This run uses the ASAP7 PDK with modified .lib files. The gates' delay, capacitance and power values were changed, so the results differ from those of the original ASAP7. The other PDK files (.lef, .gds, wire RC) are unchanged.

File: config.mk
export PLATFORM = asap7
export DESIGN_NAME = priority_encoder_seq
export DESIGN_NICKNAME = d
export VERILOG_FILES = /design/src/rtl/enc_pkg.sv /design/src/rtl/lsb_index_find.sv /design/src/rtl/priority_encoder_seq.sv
export SDC_FILE = /design/constraint.sdc
export NUM_CORES = 1
export LEC_CHECK = 0
export BC_NLDM_LIB_FILES = /design/modified/asap7sc7p5t_AO_RVT_FF_nldm_211120.lib /design/modified/asap7sc7p5t_INVBUF_RVT_FF_nldm_220122.lib /design/modified/asap7sc7p5t_OA_RVT_FF_nldm_211120.lib /design/modified/asap7sc7p5t_SIMPLE_RVT_FF_nldm_211120.lib /design/modified/asap7sc7p5t_SEQ_RVT_FF_nldm_220123.lib
export BUFFER_PORTS_ARGS = -buffer_cell BUFx2_ASAP7_75t_R
export CORE_MARGIN = 1.2
export CORE_UTILIZATION = 52
export CORNER = BC
export CTS_BUF_LIST = BUFx4_ASAP7_75t_R
export DETAILED_ROUTE_END_ITERATION = 16
export PLACE_DENSITY = 0.86
export SKIP_CTS_REPAIR_TIMING = 1
export SYNTH_ARGS = -nofsm -noshare
export SYNTH_HDL_FRONTEND = slang
export SYNTH_SLANG_ARGS = --single-unit
File: constraint.sdc
# times in ps, capacitances in fF
create_clock -name clk -period 301 [get_ports clk]
set_clock_uncertainty 5 [all_clocks]
set_input_delay 0 -clock clk [delete_from_list [all_inputs] [get_ports clk]]
set_output_delay 0 -clock clk [all_outputs]
set_load 1 [all_outputs]
File: src/rtl/enc_pkg.sv
// Shared definitions for the sequential priority encoder.
package enc_pkg;

   typedef enum logic {
      ST_IDLE = 1'b0,
      ST_EMIT = 1'b1
   } state_t;

   localparam int ENC_WIDTH_DEFAULT = 8;

endpackage

File: src/rtl/lsb_index_find.sv
// Combinational lowest-set-bit finder: binary index plus exactly-one-bit flag.
module lsb_index_find
   import enc_pkg::*;
#(
   parameter  int WIDTH = ENC_WIDTH_DEFAULT,
   localparam int IDX_W = $clog2(WIDTH)
) (
   input  logic [WIDTH-1:0] vec,
   output logic [IDX_W-1:0] idx,
   output logic             one_hot
);

   // Scan high to low so the lowest set bit is the one that sticks; all-zero gives 0.
   always_comb begin
      idx = '0;
      for (int i = WIDTH - 1; i >= 0; i--) begin
         if (vec[i]) idx = IDX_W'(i);
      end
   end

   // Clearing the lowest set bit leaves nothing exactly when one bit was set.
   assign one_hot = (vec != '0) && ((vec & (vec - WIDTH'(1))) == '0);

endmodule

File: src/rtl/priority_encoder_seq.sv
// Sequential priority encoder: captures a request vector and emits one beat
// per set bit, lowest index first, with valid/ready on both sides.
module priority_encoder_seq
   import enc_pkg::*;
#(
   parameter  int WIDTH = ENC_WIDTH_DEFAULT,
   localparam int IDX_W = $clog2(WIDTH)
) (
   input  logic             clk,
   input  logic             rst,
   input  logic             in_valid,
   output logic             in_ready,
   input  logic [WIDTH-1:0] in_vec,
   output logic             out_valid,
   input  logic             out_ready,
   output logic [IDX_W-1:0] out_idx,
   output logic             out_last,
   output logic             out_none,
   output logic             busy
);

   localparam logic [WIDTH-1:0] LSB_ONE = WIDTH'(1);

   state_t           state, state_nxt;
   logic [WIDTH-1:0] pend, pend_nxt;
   logic [IDX_W-1:0] find_idx, idx_nxt;
   logic             find_one_hot;
   logic             valid_nxt, last_nxt, none_nxt;
   logic             accept, xfer;

   assign in_ready = (state == ST_IDLE);
   assign busy     = (state == ST_EMIT);
   assign accept   = in_valid & in_ready;
   assign xfer     = out_valid & out_ready;

   // The finder looks at the vector that will be pending next cycle, so the
   // registered outputs always describe the bit currently on offer.
   lsb_index_find #(.WIDTH(WIDTH)) u_find (
      .vec     (pend_nxt),
      .idx     (find_idx),
      .one_hot (find_one_hot)
   );

   // Next pending vector: load on accept, drop the delivered bit on each beat.
   always_comb begin
      pend_nxt = pend;
      if (accept)    pend_nxt = in_vec;
      else if (xfer) pend_nxt = pend & ~(LSB_ONE << out_idx);
   end

   // Next state and next registered outputs; everything holds while stalled.
   always_comb begin
      state_nxt = state;
      valid_nxt = out_valid;
      idx_nxt   = out_idx;
      last_nxt  = out_last;
      none_nxt  = out_none;
      unique case (state)
         ST_IDLE: begin
            if (accept) begin
               state_nxt = ST_EMIT;
               valid_nxt = 1'b1;
               idx_nxt   = find_idx;
               // An empty vector still produces a single terminating beat.
               none_nxt  = (in_vec == '0);
               last_nxt  = find_one_hot | (in_vec == '0);
            end
         end
         ST_EMIT: begin
            if (xfer) begin
               if (out_last) begin
                  state_nxt = ST_IDLE;
                  valid_nxt = 1'b0;
                  idx_nxt   = '0;
                  last_nxt  = 1'b0;
                  none_nxt  = 1'b0;
               end else begin
                  idx_nxt   = find_idx;
                  last_nxt  = find_one_hot;
                  none_nxt  = 1'b0;
               end
            end
         end
         default: state_nxt = ST_IDLE;
      endcase
   end

   // State, pending vector and output registers; reset discards any pending bits.
   always_ff @(posedge clk or posedge rst) begin
      if (rst) begin
         state     <= ST_IDLE;
         pend      <= '0;
         out_valid <= 1'b0;
         out_idx   <= '0;
         out_last  <= 1'b0;
         out_none  <= 1'b0;
      end else begin
         state     <= state_nxt;
         pend      <= pend_nxt;
         out_valid <= valid_nxt;
         out_idx   <= idx_nxt;
         out_last  <= last_nxt;
         out_none  <= none_nxt;
      end
   end

endmodule

File: asap7_excerpts/config.mk
# Some lines of asap7/config.mk
# A value set with ?= is a default, which the design's own settings replace.
export DONT_USE_CELLS          = *x1p*_ASAP7* *xp*_ASAP7*
export DONT_USE_CELLS          += SDF* ICG*
export PLACE_DENSITY ?= 0.60
export MIN_ROUTING_LAYER       ?= M2
export MIN_CLK_ROUTING_LAYER   ?= M4
export MAX_ROUTING_LAYER       ?= M7
File: asap7_excerpts/tech.lef
# Some lines of asap7/lef/asap7_tech_1x_201209.lef
LAYER M1
  TYPE ROUTING ;
  DIRECTION VERTICAL ;
  PITCH 0.036 ;
  WIDTH 0.018 ;
END M1
LAYER M2
  TYPE ROUTING ;
  DIRECTION HORIZONTAL ;
  WIDTH 0.018 ;
  PITCH 0.045 0.036 ;
END M2
LAYER M3
  TYPE ROUTING ;
  DIRECTION VERTICAL ;
  PITCH 0.036 ;
  WIDTH 0.018 ;
END M3
LAYER M4
  TYPE ROUTING ;
  DIRECTION HORIZONTAL ;
  PITCH 0.048 ;
  WIDTH 0.024 ;
END M4
LAYER M5
  TYPE ROUTING ;
  DIRECTION VERTICAL ;
  PITCH 0.048 ;
  WIDTH 0.024 ;
END M5
LAYER M6
  TYPE ROUTING ;
  DIRECTION HORIZONTAL ;
  PITCH 0.064 ;
  WIDTH 0.032 ;
END M6
LAYER M7
  TYPE ROUTING ;
  DIRECTION VERTICAL ;
  PITCH 0.064 ;
  WIDTH 0.032 ;
  TYPE ROUTING ;
  DIRECTION VERTICAL ;
END M7
# Some lines of asap7/lef/asap7sc7p5t_28_R_1x_220121a.lef
SITE asap7sc7p5t
  CLASS CORE ;
  SIZE 0.054 BY 0.270 ;
END asap7sc7p5t
File: asap7_excerpts/setRC.tcl
# Some lines of asap7/setRC.tcl
# Resistance in kohm and capacitance in fF, per um of wire. Final timing uses extracted values instead.
set_layer_rc -layer M2 -resistance 4.62311E-02 -capacitance 1.84542E-01
set_layer_rc -layer M3 -resistance 3.63251E-02 -capacitance 1.53955E-01
set_layer_rc -layer M4 -resistance 2.03083E-02 -capacitance 1.89434E-01
set_layer_rc -layer M5 -resistance 1.93005E-02 -capacitance 1.71593E-01
set_layer_rc -layer M6 -resistance 1.18619E-02 -capacitance 1.76146E-01
set_layer_rc -layer M7 -resistance 1.25311E-02 -capacitance 1.47030E-01
set_wire_rc -signal -resistance 3.23151E-02 -capacitance 1.73323E-01
set_wire_rc -clock -resistance 5.13971E-02 -capacitance 1.44549E-01
File: asap7_excerpts/modified/cells.lib
/* Modified .lib (not the original ASAP7 values) */
/* Excerpt of the modified library that the flow read. It holds, for a selection of cell families,
   the type with the most total area after synthesis (run 1). Some cells of the worst setup path
   after synthesis (run 1) are included. Some of that path's arcs have their delay table, with only
   the index points near the path's slews and loads. Of an arc's conditions, only those that set its
   delay on the path are kept. The other tables are samples, cut to their first index points. Units
   and nominal conditions, the same in each file, are given once. Other cells, attributes and tables
   are omitted. */
/* /design/modified/asap7sc7p5t_AO_RVT_FF_nldm_211120.lib (modified) */
library (asap7sc7p5t_AO_RVT_FF_nldm_211120) {
  delay_model : table_lookup;
  capacitive_load_unit (1,ff);
  leakage_power_unit : "1pW";
  time_unit : "1ps";
  voltage_unit : "1V";
  nom_voltage : 0.77;
  lu_table_template (delay_template_7x7_x1) {
    variable_1 : input_net_transition;
    variable_2 : total_output_net_capacitance;
  }
  power_lut_template (power_template_7x7_x1) {
    variable_1 : input_transition_time;
    variable_2 : total_output_net_capacitance;
  }
  cell (AO21x1_ASAP7_75t_R) {
    area : 0.08748;
    leakage_power () {
      value : 97.598;
    }
    pin (Y) {
      direction : output;
      function : "(A1 * A2) + (B)";
      internal_power () {
        related_pin : "B";
        when : "(!A1 * !A2)";
        rise_power (power_template_7x7_x1) {
          index_1 ("5, 10");
          index_2 ("0.72, 1.44, 2.88");
          values ( \
            "0.137019, 0.143465, 0.149056", \
            "0.13044, 0.135744, 0.14153" \
          );
        }
      }
    }
    pin (A1) {
      direction : input;
      capacitance : 0.713009;
    }
    pin (A2) {
      direction : input;
      capacitance : 0.729299;
    }
    pin (B) {
      direction : input;
      capacitance : 0.729632;
    }
  }
  cell (AO32x1_ASAP7_75t_R) {
    area : 0.11664;
    pin (Y) {
      direction : output;
      function : "(A1 * A2 * A3) + (B1 * B2)";
      timing () {
        related_pin : "B2";
        timing_sense : positive_unate;
        timing_type : combinational;
        when : "(A1 * A2 * !A3 * B1)";
        cell_fall (delay_template_7x7_x1) {
          index_1 ("10, 20");
          index_2 ("0.72, 1.44, 2.88, 5.76");
          values ( \
            "30.1919, 33.5491, 39.0971, 48.8785", \
            "34.4312, 37.761, 43.3362, 53.1148" \
          );
        }
      }
    }
    pin (A1) {
      direction : input;
      capacitance : 0.639323;
    }
    pin (A2) {
      direction : input;
      capacitance : 0.540198;
    }
    pin (A3) {
      direction : input;
      capacitance : 0.595065;
    }
    pin (B1) {
      direction : input;
      capacitance : 0.558795;
    }
    pin (B2) {
      direction : input;
      capacitance : 0.509552;
    }
  }
}
/* /design/modified/asap7sc7p5t_INVBUF_RVT_FF_nldm_220122.lib (modified) */
library (asap7sc7p5t_INVBUF_RVT_FF_nldm_211120) {
  lu_table_template (delay_template_7x7_x1) {
    variable_1 : input_net_transition;
    variable_2 : total_output_net_capacitance;
  }
  cell (BUFx6f_ASAP7_75t_R) {
    area : 0.1458;
    leakage_power () {
      value : 221.791;
    }
    pin (Y) {
      direction : output;
      function : "A";
      timing () {
        related_pin : "A";
        timing_sense : positive_unate;
        timing_type : combinational;
        cell_fall (delay_template_7x7_x1) {
          index_1 ("10, 20");
          index_2 ("2.88, 5.76, 11.52");
          values ( \
            "20.4486, 22.9257, 27.1499", \
            "25.1541, 27.6696, 31.8164" \
          );
        }
      }
    }
    pin (A) {
      direction : input;
      capacitance : 1.7731;
    }
  }
  cell (INVx1_ASAP7_75t_R) {
    area : 0.04374;
    leakage_power () {
      value : 34.247;
    }
    pin (Y) {
      direction : output;
      function : "!A";
      timing () {
        related_pin : "A";
        timing_sense : negative_unate;
        timing_type : combinational;
        cell_rise (delay_template_7x7_x1) {
          index_1 ("5, 10");
          index_2 ("0.72, 1.44, 2.88");
          values ( \
            "4.73622, 6.5371, 10.0635", \
            "6.08402, 8.07062, 11.5811" \
          );
        }
      }
    }
    pin (A) {
      direction : input;
      capacitance : 0.909342;
    }
  }
}
/* /design/modified/asap7sc7p5t_OA_RVT_FF_nldm_211120.lib (modified) */
library (asap7sc7p5t_OA_RVT_FF_nldm_211120) {
  lu_table_template (delay_template_7x7_x1) {
    variable_1 : input_net_transition;
    variable_2 : total_output_net_capacitance;
  }
  cell (OA21x2_ASAP7_75t_R) {
    area : 0.10206;
    leakage_power () {
      value : 170.486;
    }
    pin (Y) {
      direction : output;
      function : "(A1 * B) + (A2 * B)";
    }
    pin (A1) {
      direction : input;
      capacitance : 0.77913;
    }
    pin (A2) {
      direction : input;
      capacitance : 0.817097;
    }
    pin (B) {
      direction : input;
      capacitance : 0.801764;
    }
  }
  cell (OAI21x1_ASAP7_75t_R) {
    area : 0.11664;
    pin (Y) {
      direction : output;
      function : "(!A1 * !A2) + (!B)";
      timing () {
        related_pin : "A1";
        timing_sense : negative_unate;
        timing_type : combinational;
        cell_rise (delay_template_7x7_x1) {
          index_1 ("10, 20");
          index_2 ("0.72, 1.44");
          values ( \
            "14.6072, 17.6246", \
            "18.627, 22.3592" \
          );
        }
      }
    }
    pin (A1) {
      direction : input;
      capacitance : 1.5614;
    }
    pin (A2) {
      direction : input;
      capacitance : 1.35944;
    }
    pin (B) {
      direction : input;
      capacitance : 1.7374;
    }
  }
}
/* /design/modified/asap7sc7p5t_SIMPLE_RVT_FF_nldm_211120.lib (modified) */
library (asap7sc7p5t_SIMPLE_RVT_FF_nldm_250407) {
  lu_table_template (delay_template_7x7) {
    variable_1 : input_net_transition;
    variable_2 : total_output_net_capacitance;
  }
  power_lut_template (power_template_7x7) {
    variable_1 : input_transition_time;
    variable_2 : total_output_net_capacitance;
  }
  cell (AND2x4_ASAP7_75t_R) {
    area : 0.1458;
    pin (Y) {
      direction : output;
      function : "(A * B)";
      timing () {
        related_pin : "A";
        timing_sense : positive_unate;
        timing_type : combinational;
        cell_rise (delay_template_7x7) {
          index_1 ("20, 40, 80");
          index_2 ("2.88, 5.76");
          values ( \
            "19.8658, 22.8319", \
            "22.7305, 25.7543", \
            "26.5609, 29.668" \
          );
        }
      }
    }
    pin (A) {
      direction : input;
      capacitance : 1.07188;
    }
    pin (B) {
      direction : input;
      capacitance : 1.03293;
    }
  }
  cell (AND4x1_ASAP7_75t_R) {
    area : 0.10206;
    cell_leakage_power : 59.0235;
    leakage_power () {
      value : 59.0235;
    }
    pin (Y) {
      direction : output;
      function : "(A * B * C * D)";
    }
    pin (A) {
      direction : input;
      capacitance : 0.62471;
    }
    pin (B) {
      direction : input;
      capacitance : 0.583166;
    }
    pin (C) {
      direction : input;
      capacitance : 0.581505;
    }
    pin (D) {
      direction : input;
      capacitance : 0.598553;
    }
  }
  cell (MAJx2_ASAP7_75t_R) {
    area : 0.13122;
    cell_leakage_power : 191.955;
    leakage_power () {
      value : 191.955;
    }
    pin (Y) {
      direction : output;
      function : "(A * B) + (A * C) + (B * C)";
      timing () {
        related_pin : "B";
        timing_sense : positive_unate;
        timing_type : combinational;
        when : "(A * !C)";
        cell_fall (delay_template_7x7) {
          index_1 ("10, 20");
          index_2 ("1.44, 2.88");
          values ( \
            "29.007, 32.3519", \
            "32.866, 36.2032" \
          );
        }
      }
    }
    pin (A) {
      direction : input;
      capacitance : 0.785506;
    }
    pin (B) {
      direction : input;
      capacitance : 1.48833;
    }
    pin (C) {
      direction : input;
      capacitance : 1.2817;
    }
  }
  cell (NAND3x1_ASAP7_75t_R) {
    area : 0.16038;
    cell_leakage_power : 109.163;
    leakage_power () {
      value : 109.163;
    }
    pin (Y) {
      direction : output;
      function : "(!A) + (!B) + (!C)";
      timing () {
        related_pin : "A";
        timing_sense : negative_unate;
        timing_type : combinational;
        cell_rise (delay_template_7x7) {
          index_1 ("5, 10");
          index_2 ("0.72, 1.44");
          values ( \
            "8.76942, 11.4227", \
            "10.7367, 13.3262" \
          );
        }
      }
    }
    pin (A) {
      direction : input;
      capacitance : 1.29282;
    }
    pin (B) {
      direction : input;
      capacitance : 1.25758;
    }
    pin (C) {
      direction : input;
      capacitance : 1.2134;
    }
  }
  cell (NOR2x1_ASAP7_75t_R) {
    area : 0.08748;
    cell_leakage_power : 37.6158;
    leakage_power () {
      value : 37.6158;
    }
    pin (Y) {
      direction : output;
      function : "(!A * !B)";
      timing () {
        related_pin : "B";
        timing_sense : negative_unate;
        timing_type : combinational;
        cell_fall (delay_template_7x7) {
          index_1 ("10, 20, 40, 80");
          index_2 ("0.72, 1.44");
          values ( \
            "8.86717, 11.3404", \
            "11.0129, 14.2831", \
            "13.8952, 18.1461", \
            "17.7084, 23.3011" \
          );
        }
      }
      internal_power () {
        related_pin : "B";
        rise_power (power_template_7x7) {
          index_1 ("5, 10, 20");
          index_2 ("0.72, 1.44, 2.88");
          values ( \
            "0.786749, 0.804931, 0.819554", \
            "0.766534, 0.781612, 0.801483", \
            "0.762962, 0.770612, 0.783285" \
          );
        }
      }
    }
    pin (A) {
      direction : input;
      capacitance : 1.35091;
    }
    pin (B) {
      direction : input;
      capacitance : 1.3692;
    }
  }
  cell (OR3x1_ASAP7_75t_R) {
    area : 0.08748;
    pin (Y) {
      direction : output;
      function : "(A) + (B) + (C)";
      timing () {
        related_pin : "C";
        timing_sense : positive_unate;
        timing_type : combinational;
        cell_fall (delay_template_7x7) {
          index_1 ("5, 10, 20");
          index_2 ("1.44, 2.88, 5.76");
          values ( \
            "27.6708, 32.9524, 42.1049", \
            "28.7663, 34.0464, 43.2057", \
            "30.863, 36.1456, 45.3128" \
          );
        }
      }
    }
    pin (A) {
      direction : input;
      capacitance : 0.817119;
    }
    pin (B) {
      direction : input;
      capacitance : 0.766484;
    }
    pin (C) {
      direction : input;
      capacitance : 0.807835;
    }
  }
  cell (OR4x1_ASAP7_75t_R) {
    area : 0.10206;
    cell_leakage_power : 103.118;
    leakage_power () {
      value : 103.118;
    }
    pin (Y) {
      direction : output;
      function : "(A) + (B) + (C) + (D)";
    }
    pin (A) {
      direction : input;
      capacitance : 0.821163;
    }
    pin (B) {
      direction : input;
      capacitance : 0.767056;
    }
    pin (C) {
      direction : input;
      capacitance : 0.765418;
    }
    pin (D) {
      direction : input;
      capacitance : 0.788054;
    }
  }
  cell (TIEHIx1_ASAP7_75t_R) {
    area : 0.04374;
    cell_leakage_power : 0.778361;
    leakage_power () {
      value : 0.778361;
    }
    pin (H) {
      direction : output;
      function : "1";
    }
  }
  cell (XNOR2x1_ASAP7_75t_R) {
    area : 0.17496;
    cell_leakage_power : 200.554;
    leakage_power () {
      value : 200.554;
    }
    pin (Y) {
      direction : output;
      function : "(A * B) + (!A * !B)";
      timing () {
        related_pin : "A";
        timing_sense : non_unate;
        timing_type : combinational;
        cell_rise (delay_template_7x7) {
          index_1 ("5, 10");
          index_2 ("0.72, 1.44");
          values ( \
            "11.9356, 15.1248", \
            "14.4603, 17.5894" \
          );
        }
      }
    }
    pin (A) {
      direction : input;
      capacitance : 1.63078;
    }
    pin (B) {
      direction : input;
      capacitance : 1.64826;
    }
  }
}
/* /design/modified/asap7sc7p5t_SEQ_RVT_FF_nldm_220123.lib (modified) */
library (asap7sc7p5t_SEQ_RVT_FF_nldm_220123) {
  lu_table_template (delay_template_7x7) {
    variable_1 : input_net_transition;
    variable_2 : total_output_net_capacitance;
  }
  power_lut_template (passive_power_template_7x1) {
    variable_1 : input_transition_time;
  }
  cell (DFFASRHQNx1_ASAP7_75t_R) {
    area : 0.37908;
    leakage_power () {
      value : 175.417;
    }
    pin (QN) {
      direction : output;
      function : "IQN";
      timing () {
        related_pin : "CLK";
        timing_sense : non_unate;
        timing_type : rising_edge;
        cell_rise (delay_template_7x7) {
          index_1 ("5, 10");
          index_2 ("2.88, 5.76");
          values ( \
            "49.5468, 59.9022", \
            "51.1817, 61.5351" \
          );
        }
      }
    }
    pin (CLK) {
      direction : input;
      capacitance : 0.472963;
      internal_power () {
        when : "(!D * !RESETN * !SETN * !QN)";
        rise_power (passive_power_template_7x1) {
          index_1 ("5, 10, 20");
          values ( \
            "0.498405, 0.491193, 0.484208" \
          );
        }
      }
    }
    pin (D) {
      direction : input;
      capacitance : 0.586023;
    }
    pin (RESETN) {
      direction : input;
      capacitance : 0.754734;
    }
    pin (SETN) {
      direction : input;
      capacitance : 1.09459;
    }
    ff (IQN,IQNN) {
      clear : "!SETN";
      clocked_on : "CLK";
      next_state : "!D";
      preset : "!RESETN";
    }
  }
}
Results with the modified .lib:
The excerpt's cells in the synthesized netlist (run 1)
{"cell": "DFFASRHQNx1", "count": 15, "area_um2": 5.686}
{"cell": "AO21x1", "count": 11, "area_um2": 0.962}
{"cell": "NOR2x1", "count": 11, "area_um2": 0.962}
{"cell": "AO32x1", "count": 7, "area_um2": 0.816}
{"cell": "INVx1", "count": 17, "area_um2": 0.744}
{"cell": "BUFx6f", "count": 4, "area_um2": 0.583}
{"cell": "OA21x2", "count": 5, "area_um2": 0.510}
{"cell": "OR4x1", "count": 4, "area_um2": 0.408}
{"cell": "NAND3x1", "count": 2, "area_um2": 0.321}
{"cell": "OAI21x1", "count": 2, "area_um2": 0.233}
{"cell": "AND4x1", "count": 2, "area_um2": 0.204}
{"cell": "OR3x1", "count": 2, "area_um2": 0.175}
{"cell": "XNOR2x1", "count": 1, "area_um2": 0.175}
{"cell": "AND2x4", "count": 1, "area_um2": 0.146}
{"cell": "MAJx2", "count": 1, "area_um2": 0.131}
{"cell": "TIEHIx1", "count": 1, "area_um2": 0.044}
{"cell": "types not in the excerpt (15)", "count": 20, "area_um2": 2.391}
{"cell": "total", "count": 106, "area_um2": 14.493}

Slew, load and delay along the worst setup path after synthesis (run 1)
Ideal clock, no wire load.
{"block": "synth_path_start", "kind": "register to register", "launch_clock_arrival_ps": 0.0}
{"cell": "DFFASRHQNx1", "arc": "CLK -> QN", "edge_in_out": "rise -> rise", "in_slew_ps": 0.0, "load_cap_fF": 5.65, "cell_delay_ps": 57.9, "out_arrival_ps": 57.9}
{"cell": "AND2x4", "arc": "A -> Y", "edge_in_out": "rise -> rise", "in_slew_ps": 46.3, "load_cap_fF": 1.77, "cell_delay_ps": 22.2, "out_arrival_ps": 80.0}
{"cell": "BUFx6f", "arc": "A -> Y", "edge_in_out": "rise -> rise", "in_slew_ps": 8.8, "load_cap_fF": 10.70, "cell_delay_ps": 25.4, "out_arrival_ps": 105.4}
{"cell": "NOR2x1", "arc": "B -> Y", "edge_in_out": "rise -> fall", "in_slew_ps": 21.5, "load_cap_fF": 0.50, "cell_delay_ps": 10.2, "out_arrival_ps": 115.6}
{"cell": "AO32x1", "arc": "B2 -> Y", "edge_in_out": "fall -> fall", "in_slew_ps": 12.5, "load_cap_fF": 1.77, "cell_delay_ps": 35.9, "out_arrival_ps": 151.5}
{"cell": "BUFx6f", "arc": "A -> Y", "edge_in_out": "fall -> fall", "in_slew_ps": 18.5, "load_cap_fF": 5.70, "cell_delay_ps": 26.9, "out_arrival_ps": 178.4}
{"cell": "MAJx2", "arc": "B -> Y", "edge_in_out": "fall -> fall", "in_slew_ps": 13.1, "load_cap_fF": 0.82, "cell_delay_ps": 28.7, "out_arrival_ps": 207.1}
{"cell": "OA21x2", "arc": "A2 -> Y", "edge_in_out": "fall -> fall", "in_slew_ps": 9.9, "load_cap_fF": 0.81, "cell_delay_ps": 27.5, "out_arrival_ps": 234.7}
{"cell": "OR3x1", "arc": "C -> Y", "edge_in_out": "fall -> fall", "in_slew_ps": 10.9, "load_cap_fF": 1.54, "cell_delay_ps": 29.3, "out_arrival_ps": 264.0}
{"cell": "OAI21x1", "arc": "A1 -> Y", "edge_in_out": "fall -> rise", "in_slew_ps": 15.7, "load_cap_fF": 0.59, "cell_delay_ps": 16.2, "out_arrival_ps": 280.2}
{"block": "synth_capture", "t_arrival_ps": 280.2, "required_ps": 279.2, "setup_slack_ps": -1.1}

Results with the modified .lib:
==> flow_summary.yaml, run 1 <==
die:
  die_x_um: 7.679
  die_h_um: 7.679
  placementRows: 18
  core_um2: 25.19
  die-area_um2: 58.97
  boundaryPins: 20
  initial_utilization: 0.5753
yosys:
  seq_area_frac_synth: 0.3924
  yosys-top-cells-area: "DFFASRHQNx1 39%, AO21x1 6.6%, NOR2x1 6.6%"
  ys_ff_latch: 15
  synth.top_cell.area_share: 0.3924
  synth_cell_type_count: 31
  yosysWarningCount: 1
  synth.avg_cell_area_um2: 0.1367
  netlist_instances: 106
  synth_ff_type: "DFFASRHQNx1"
  synth_top_area_cell: "DFFASRHQNx1"
  synth_area_um2: 14.49
  synth-async-reset-ratio: 1.000
cells_and_area:
  final.fill_count: 126
  stdcell_area_um2: 19.03
  nNetsFinal: 174
  final_cells: 197
  syn2layout_area_growth_pct: 31.28
  multi_input_area_um2: 7.203
  drive_above_1_share: 0.3789
  antenna_cells: 0
  seq_area_um2: 5.686
  layout_common_cells: "37 x BUFx2, 17 x INVx1, 15 x DFFASRHQNx1, 15 x TIEHIx1"
  layout_commonest_cell: "BUFx2"
  fin_util: 0.7552
timing:
  layout_setup_ws_ps: 2.682
  slew_headroom: 0.7818
  max_freq_ghz: 3.352
  fin_crit_sh: 0.9911
  fin_crit_ps: 298.3
  report.final.slew_viol_count: 0
  rsz0062_at_grt: "yes"
  setup_viol_count_final: 0
  holdWs_ps: -0.9406
  tns_ps: 0
  hold_viol: 1
  worst_pin_slew_ps: 69.83
power:
  vdd_drop_max_mv: 10.95
  p_per_area_nw_per_um2: 32440
  power_frac_seq: 0.329
  switching_share: 0.3630
  p_comb_frac: 0.560
  p_int_mw: 0.3932
  power.leakage_nw: 9.654
  p_switching_mw: 0.2241
  total_power_mw: 0.6173
  clockPowerShare: 0.111
placement:
  place_ws_ps: 2.774
  io_buffers: 19
  post_dp_cell_area_um2: 17.19
  dp_hpwl_um: 236.3
  routabilityCongestion: 0.5183
  dp_cells: 174
drt:
  detail_route.iter0.violations: 50
  detail_route.wl_per_cell_um: 1.685
  dr.pass1.iters: 4
  drc: 0
  drtAntennaViolNets: 0
  drt_wl_total_um: 332
  via_per_inst: 6.289
  num_vias: 1239
grt:
  grt_pass1_wl_um: 477
  grt_overflow_total: 0
  grt_pass1_vias: 1024
  grt_usage: 0.06380
  grt_max_degree: 16
cts:
  cts_buffer_depth: 2
  root_buffer: "BUFx4"
  clock_sinks: 15
  clkTransAtPathRegs_ps: 21
  htreeDepth: 1
  numCtsBuffers: 3
  cts_tree: "built"
  clk_latency_ps: 60
critical_path:
  cp_data_arrival_time_ps: 339
  worstPathMaxFanout: 8
  start_kind: "flip-flop"
  path_class: "flip-flop to flip-flop"
  critical_path_required_ps: 341
  end_kind: "flip-flop"
job:
  drv_cap: 0
status:
  outcome: "finished, violations left"
  violations: "negative hold slack"
worst_hold_path:
  min_path_type: "primary input to flip-flop"
-- cell type report --
| class | count | area share |
|---|---|---|
| inverter | 18 | 0.04215 |
| clock buffer | 4 | 0.02146 |
| multi-input combinational | 66 | 0.3785 |
| timing repair buffer | 43 | 0.1693 |
| tap | 36 | 0.05517 |
| tie | 15 | 0.03448 |
| sequential | 15 | 0.2989 |
-- power by group through the flow --
stage                     clock network (mW)  logic (mW)  registers (mW)
final                                 0.0684       0.346           0.203
after global routing                  0.0709       0.361           0.206
after CTS                             0.0688       0.329           0.203
after detailed placement                   0       0.327           0.207
after global placement                     0       0.324           0.206
after floorplan                            0       0.300           0.197
-- synthesized netlist by cell type (2+ instances only) --
| library cell | count |
|---|---|
| AND4x1 | 2 |
| OR4x1 | 4 |
| OAI21x1 | 2 |
| DFFASRHQNx1 | 15 |
| NOR2x1 | 11 |
| OR5x1 | 3 |
| AO32x1 | 7 |
| OR3x1 | 2 |
| AO21x1 | 11 |
| OA21x2 | 5 |
| AOI21x1 | 2 |
| INVx1 | 17 |
| NAND2x1 | 2 |
| AOI22x1 | 2 |
| NAND3x1 | 2 |
| BUFx6f | 4 |
-- routing by layer --
metal  GRT usage  wire length [µm]
M6             0                 0
M4       0.01835                29
M2        0.1456               115
M5       0.02820                24
M3        0.1208               162
M7             0                 0
-- final timing paths --
kind                                 from        end  slack (ps)  cells past startpoint
max in group asynchronous             rst  out_valid         263                      5
min in group asynchronous             rst   out_none          11                      5
worst min-delay path            in_vec[3]    pend[3]        -0.9                      3
worst max register to register       busy   out_last           3                      6
worst min register to register   out_none   out_none          44                      1
worst max-delay path                 busy   out_last           3                      6
-- sequential cells by signal, summed over array words and instances (netlist names) --
name,flops
out_none,1
out_valid,1
busy,1
out_last,1
pend,8
out_idx,3
-- logic make-up (layout without fill, tap and decap cells) --
group | Yosys count | in the layout | share of synthesized area
AND/OR/NAND/NOR | 31 | 31 | 0.2183
adder cells (fa/ha/maj) | 1 | 1 | 0.009054
AO/OA/AOI/OAI | 33 | 33 | 0.2555
flip-flops | 15 | 15 | 0.3924
buffers and inverters | 24 | 65 | 0.1097
other | 1 | 15 | 0.003018
XOR/XNOR | 1 | 1 | 0.01207
-- critical path, cell delays in order (launching register included) --
cell         delay, ps
DFFASRHQNx1         72
BUFx3               46
AO32x2              49
MAJx2               36
OA21x2              28
OR3x1               30
OAI21x1             17
Note: power is estimated with default switching activity, not from simulation.
==> run 2, diff against run 1 <==
--- a/config.mk
+++ b/config.mk
@@ -12,7 +12,7 @@
 export CORNER = BC
 export CTS_BUF_LIST = BUFx4_ASAP7_75t_R
 export DETAILED_ROUTE_END_ITERATION = 16
-export PLACE_DENSITY = 0.86
+export PLACE_DENSITY = 0.78
 export SKIP_CTS_REPAIR_TIMING = 1
 export SYNTH_ARGS = -nofsm -noshare
 export SYNTH_HDL_FRONTEND = slang
Results with the modified .lib:
==> run 2 against run 1 <==
Net effect: the flow now finishes without violations; maximum frequency is 0.20% higher; hold slack better by 4.1 ps; count of clock-buffer cells in the layout stayed put; global-route usage is 0.18 points higher; die area stayed put; core utilization is 0.058 points lower; design area hardly changed; non-clock buffer count stayed put.
==> flow_summary.yaml, run 2 (synthesis gave the netlist of run 1 again) <==
die:
  die-area_um2: 58.97
  boundaryPins: 20
  die_h_um: 7.679
  placementRows: 18
  core_um2: 25.19
  die_x_um: 7.679
  initial_utilization: 0.5753
cells_and_area:
  multi_input_area_um2: 7.188
  antenna_cells: 0
  largest_register_ffs: 8
  regMostFlops: "pend"
  syn2layout_area_growth_pct: 31.18
  final.fill_count: 126
  fin_util: 0.7546
  top_regs: "pend x8, out_idx x3"
  layout_common_cells: "37 x BUFx2, 17 x INVx1, 15 x DFFASRHQNx1, 15 x TIEHIx1"
  nNetsFinal: 174
  drive_above_1_share: 0.3727
  seq_area_um2: 5.686
  final_cells: 197
  layout_commonest_cell: "BUFx2"
critical_path:
  end_kind: "flip-flop"
  cp_data_arrival_time_ps: 340
  worstPathMaxFanout: 8
  start_kind: "flip-flop"
  path_class: "flip-flop to flip-flop"
  critical_path_required_ps: 343
grt:
  grt_pass1_vias: 1099
  grt_max_degree: 16
  grt_usage: 0.06564
  grt_pass1_wl_um: 487
  grt_overflow_total: 0
drt:
  detail_route.wl_per_cell_um: 1.695
  detail_route.iter0.violations: 50
  num_vias: 1240
  drtAntennaViolNets: 0
  dr.pass1.iters: 3
  drt_wl_total_um: 334
  drc: 0
  via_per_inst: 6.294
timing:
  holdWs_ps: 3.163
  fin_crit_ps: 297.7
  rsz0062_at_grt: "yes"
  fin_crit_sh: 0.9891
  report.final.slew_viol_count: 0
  worst_pin_slew_ps: 71.20
  setup_viol_count_final: 0
  max_freq_ghz: 3.359
  hold_viol: 0
  slew_headroom: 0.7775
power:
  total_power_mw: 0.6216
  power.leakage_nw: 9.644
  p_per_area_nw_per_um2: 32690
  vdd_drop_max_mv: 11.91
placement:
  routabilityCongestion: 0.4770
  dp_hpwl_um: 242.4
  dp_cells: 173
  io_buffers: 19
cts:
  clkTransAtPathRegs_ps: 20
  clk_latency_ps: 60
  root_buffer: "BUFx4"
  numCtsBuffers: 3
  cts_tree: "built"
  cts_buffer_depth: 2
  clock_sinks: 15
  htreeDepth: 1
job:
  drv_cap: 0
status:
  outcome: "completed"
worst_hold_path:
  min_path_type: "primary input to flip-flop"
## run 2: cell types whose count changed in the layout (fill, tap and decap cells not counted)
cell and change:
AO32x1 +1, AO32x2 -1
## run 2: cell type report
cell class | count | area share
inverter | 18 | 0.04218
multi-input combinational | 66 | 0.3781
tap | 36 | 0.05521
sequential | 15 | 0.2991
tie | 15 | 0.03451
clock buffer | 4 | 0.02147
timing repair buffer | 43 | 0.1695
## run 2: through the flow
stage	setup WS, ps	area (µm²)	TNS [ps]
after CTS	-2.053	17.51	-2.053
after global routing	-3.383	19.01	-3.383
after detailed placement	-0.06306	17.10	-0.06306
after floorplan	0.2139	15.22	0
after global placement	4.492	17.10	0
final	3.280	19.01	0
## run 2: report_power, final
group	total (mW)	switching, mW	internal [mW]
Clock	0.0683	0.0245	0.0438
Sequential	0.204	0.0353	0.169
Combinational	0.349	0.167	0.182
## run 2: path summary, 6_finish.rpt
path	slack, ps	startpoint	cells after the start	endpoint
max	3	busy	7	out_last
min	3	out_ready	4	busy
max reg2reg	3	busy	7	out_last
min reg2reg	43	out_none	1	out_none
max in group asynchronous	261	rst	5	out_valid
min in group asynchronous	13	rst	5	out_idx[2]
## run 2: critical path: stages, from the launching register on
cell and delay [ps]:
DFFASRHQNx1 72, AND2x4 33, NOR2x1 12, AO32x2 50
MAJx2 36, OA21x2 28, OR3x1 30, OAI21x1 17
## run 2: per-layer routing
| metal | wire length [µm] | vias to the layer above | GRT usage |
|---|---|---|---|
| M1 | - | 466 | - |
| M2 | 110 | 650 | 0.1347 |
| M3 | 170 | 108 | 0.1358 |
| M4 | 34 | 16 | 0.01482 |
| M5 | 18 | 0 | 0.03471 |
| M6 | 0 | 0 | 0 |
| M7 | 0 | - | 0 |
==> run 3, diff against run 2 <==
--- a/config.mk
+++ b/config.mk
@@ -8,11 +8,12 @@
 export BC_NLDM_LIB_FILES = /design/modified/asap7sc7p5t_AO_RVT_FF_nldm_211120.lib /design/modified/asap7sc7p5t_INVBUF_RVT_FF_nldm_220122.lib /design/modified/asap7sc7p5t_OA_RVT_FF_nldm_211120.lib /design/modified/asap7sc7p5t_SIMPLE_RVT_FF_nldm_211120.lib /design/modified/asap7sc7p5t_SEQ_RVT_FF_nldm_220123.lib
 export BUFFER_PORTS_ARGS = -buffer_cell BUFx2_ASAP7_75t_R
 export CORE_MARGIN = 1.2
-export CORE_UTILIZATION = 52
+export CORE_UTILIZATION = 57
 export CORNER = BC
 export CTS_BUF_LIST = BUFx4_ASAP7_75t_R
 export DETAILED_ROUTE_END_ITERATION = 16
-export PLACE_DENSITY = 0.78
+export MAX_ROUTING_LAYER = M5
+export PLACE_DENSITY = 0.81
 export SKIP_CTS_REPAIR_TIMING = 1
 export SYNTH_ARGS = -nofsm -noshare
 export SYNTH_HDL_FRONTEND = slang
==> constraint.sdc (replaced) <==
# times in ps, capacitances in fF
create_clock -name clk -period 330 [get_ports clk]
set_clock_uncertainty 5 [all_clocks]
set_input_delay 0 -clock clk [delete_from_list [all_inputs] [get_ports clk]]
set_output_delay 0 -clock clk [all_outputs]
set_load 1 [all_outputs]
Results with the modified .lib:
==> run 3 against run 2 <==
Net effect: the run now ends with negative hold slack unresolved; core utilization increased by 1.1 points; total power decreased by 13%; count of clock-buffer cells in the layout unchanged; worst setup slack improved by 5.0 ps; maximum frequency decreased by 7.5%; largest power group unchanged.
==> flow_summary.yaml, run 3 (synthesis gave the netlist of run 1 again) <==
cells_and_area:
  top_regs: "pend x8, out_idx x3"
  fin_util: 0.7657
  drive_above_1_share: 0.3419
  regMostFlops: "pend"
  syn2layout_area_growth_pct: 27.56
  stdcell_area_um2: 18.49
  layout_commonest_cell: "BUFx2"
  layout_common_cells: "36 x BUFx2, 17 x INVx1, 15 x DFFASRHQNx1, 15 x TIEHIx1"
  nNetsFinal: 168
  multi_input_area_um2: 7.173
  final_cells: 191
  antenna_cells: 0
  largest_register_ffs: 8
  final.fill_count: 125
  seq_area_um2: 5.686
timing:
  tns_ps: 0
  fin_crit_ps: 321.7
  setup_viol_count_final: 0
  hold_viol: 1
  fin_crit_sh: 0.9750
  slew_headroom: 0.7413
  max_freq_ghz: 3.108
  report.final.slew_viol_count: 0
  rsz0062_at_grt: "no"
  holdWs_ps: -0.7254
  worst_pin_slew_ps: 82.77
grt:
  grt_usage: 0.08135
  grt_overflow_total: 0
  grt_pass1_vias: 995
  grt_max_degree: 16
  grt_pass1_wl_um: 460
die:
  die-area_um2: 55.38
  initial_utilization: 0.6003
  placementRows: 18
  die_h_um: 7.442
  boundaryPins: 20
  core_um2: 24.14
  die_x_um: 7.442
status:
  violations: "negative hold slack"
  outcome: "finished, violations left"
drt:
  dr.pass1.iters: 2
  detail_route.wl_per_cell_um: 1.539
  drc: 0
  via_per_inst: 6.288
  dr_wl_m4_um: 29
  wl_m2_um: 102
  num_vias: 1201
  drt_wl_total_um: 294
  drtAntennaViolNets: 0
  wl_m3_um: 153
  detail_route.iter0.violations: 46
cts:
  cts_tree: "built"
  clkTransAtPathRegs_ps: 21
  clock_sinks: 15
  htreeDepth: 1
  clk_latency_ps: 59
  numCtsBuffers: 3
  cts_buffer_depth: 2
  root_buffer: "BUFx4"
placement:
  dp_hpwl_um: 220.6
  dp_cells: 170
  post_dp_cell_area_um2: 16.84
  routabilityCongestion: 0.5617
  io_buffers: 19
critical_path:
  worstPathCellList: "AND2x4, NOR2x1, AO32x1, MAJx2, OA21x2, OR3x1, OAI21x1"
  cp_data_arrival_time_ps: 361
  path_class: "flip-flop to flip-flop"
  worstPathMaxFanout: 11
  start_kind: "flip-flop"
  cp_slowest_cell: "DFFASRHQNx1"
  critPathMaxStageDelay_ps: 81
  critical_path_required_ps: 370
  end_kind: "flip-flop"
job:
  drv_cap: 0
power:
  vdd_drop_max_mv: 10.95
  p_per_area_nw_per_um2: 29090
  power.leakage_nw: 9.320
worst_hold_path:
  min_path_type: "primary input to flip-flop"
==> run 3: cell count changes in the layout (fill, tap and decap cells not counted) <==
cell	before	now
BUFx2	37	36
AO32x1	6	7
BUFx3	6	1
AO32x2	1	0
==> run 3: area by class of cell <==
type	count	area share
inverter	18	0.04338
tap	36	0.05678
multi-input combinational	66	0.3880
sequential	15	0.3076
clock buffer	4	0.02208
tie	15	0.03549
timing repair buffer	37	0.1467
==> run 3: through the flow <==
stage,hold slack (ps),total power [mW],setup slack (ps)
floorplan,-4.220,0.4513,27.94
global placement,18.70,0.4698,21.66
detailed placement,19.58,0.4710,17.89
CTS,-43.92,0.5308,11.88
global route,1.592,0.5530,0.06178
finish,-0.7254,0.5378,8.256
==> run 3: path summary, 6_finish.rpt <==
| kind | start | endpoint | slack (ps) | cells past startpoint |
|---|---|---|---|---|
| max in group asynchronous | rst | pend[7] | 292 | 5 |
| max | busy | out_last | 8 | 7 |
| max reg2reg | busy | out_last | 8 | 7 |
| min in group asynchronous | rst | pend[1] | 12 | 5 |
| min reg2reg | out_none | out_none | 43 | 1 |
| min | out_ready | out_valid | -0.7 | 4 |
==> run 3: worst max-delay path: cells and delay by family, from the launching register on <==
| family | cells | cell delay, ps |
|---|---|---|
| flops | 1 | 81 |
| compound gates | 3 | 99 |
| simple gates | 3 | 76 |
| fa+ha+maj | 1 | 42 |
==> run 3: power breakdown <==
part	total [mW]	switching (mW)	internal [mW]
registers	0.187	0.0334	0.154
clock network	0.0616	0.0217	0.0400
logic	0.289	0.143	0.146
total	0.538	0.198	0.340
==> run 3: per-layer routing <==
layer | track usage | vias up | share of wire
M3 | 0.1248 | 89 | 0.52
M4 | 0.01883 | 11 | 0.099
M7 | - | - | 0
M5 | 0.01559 | 0 | 0.031
M2 | 0.1445 | 647 | 0.35
M1 | - | 454 | -
M6 | - | 0 | 0
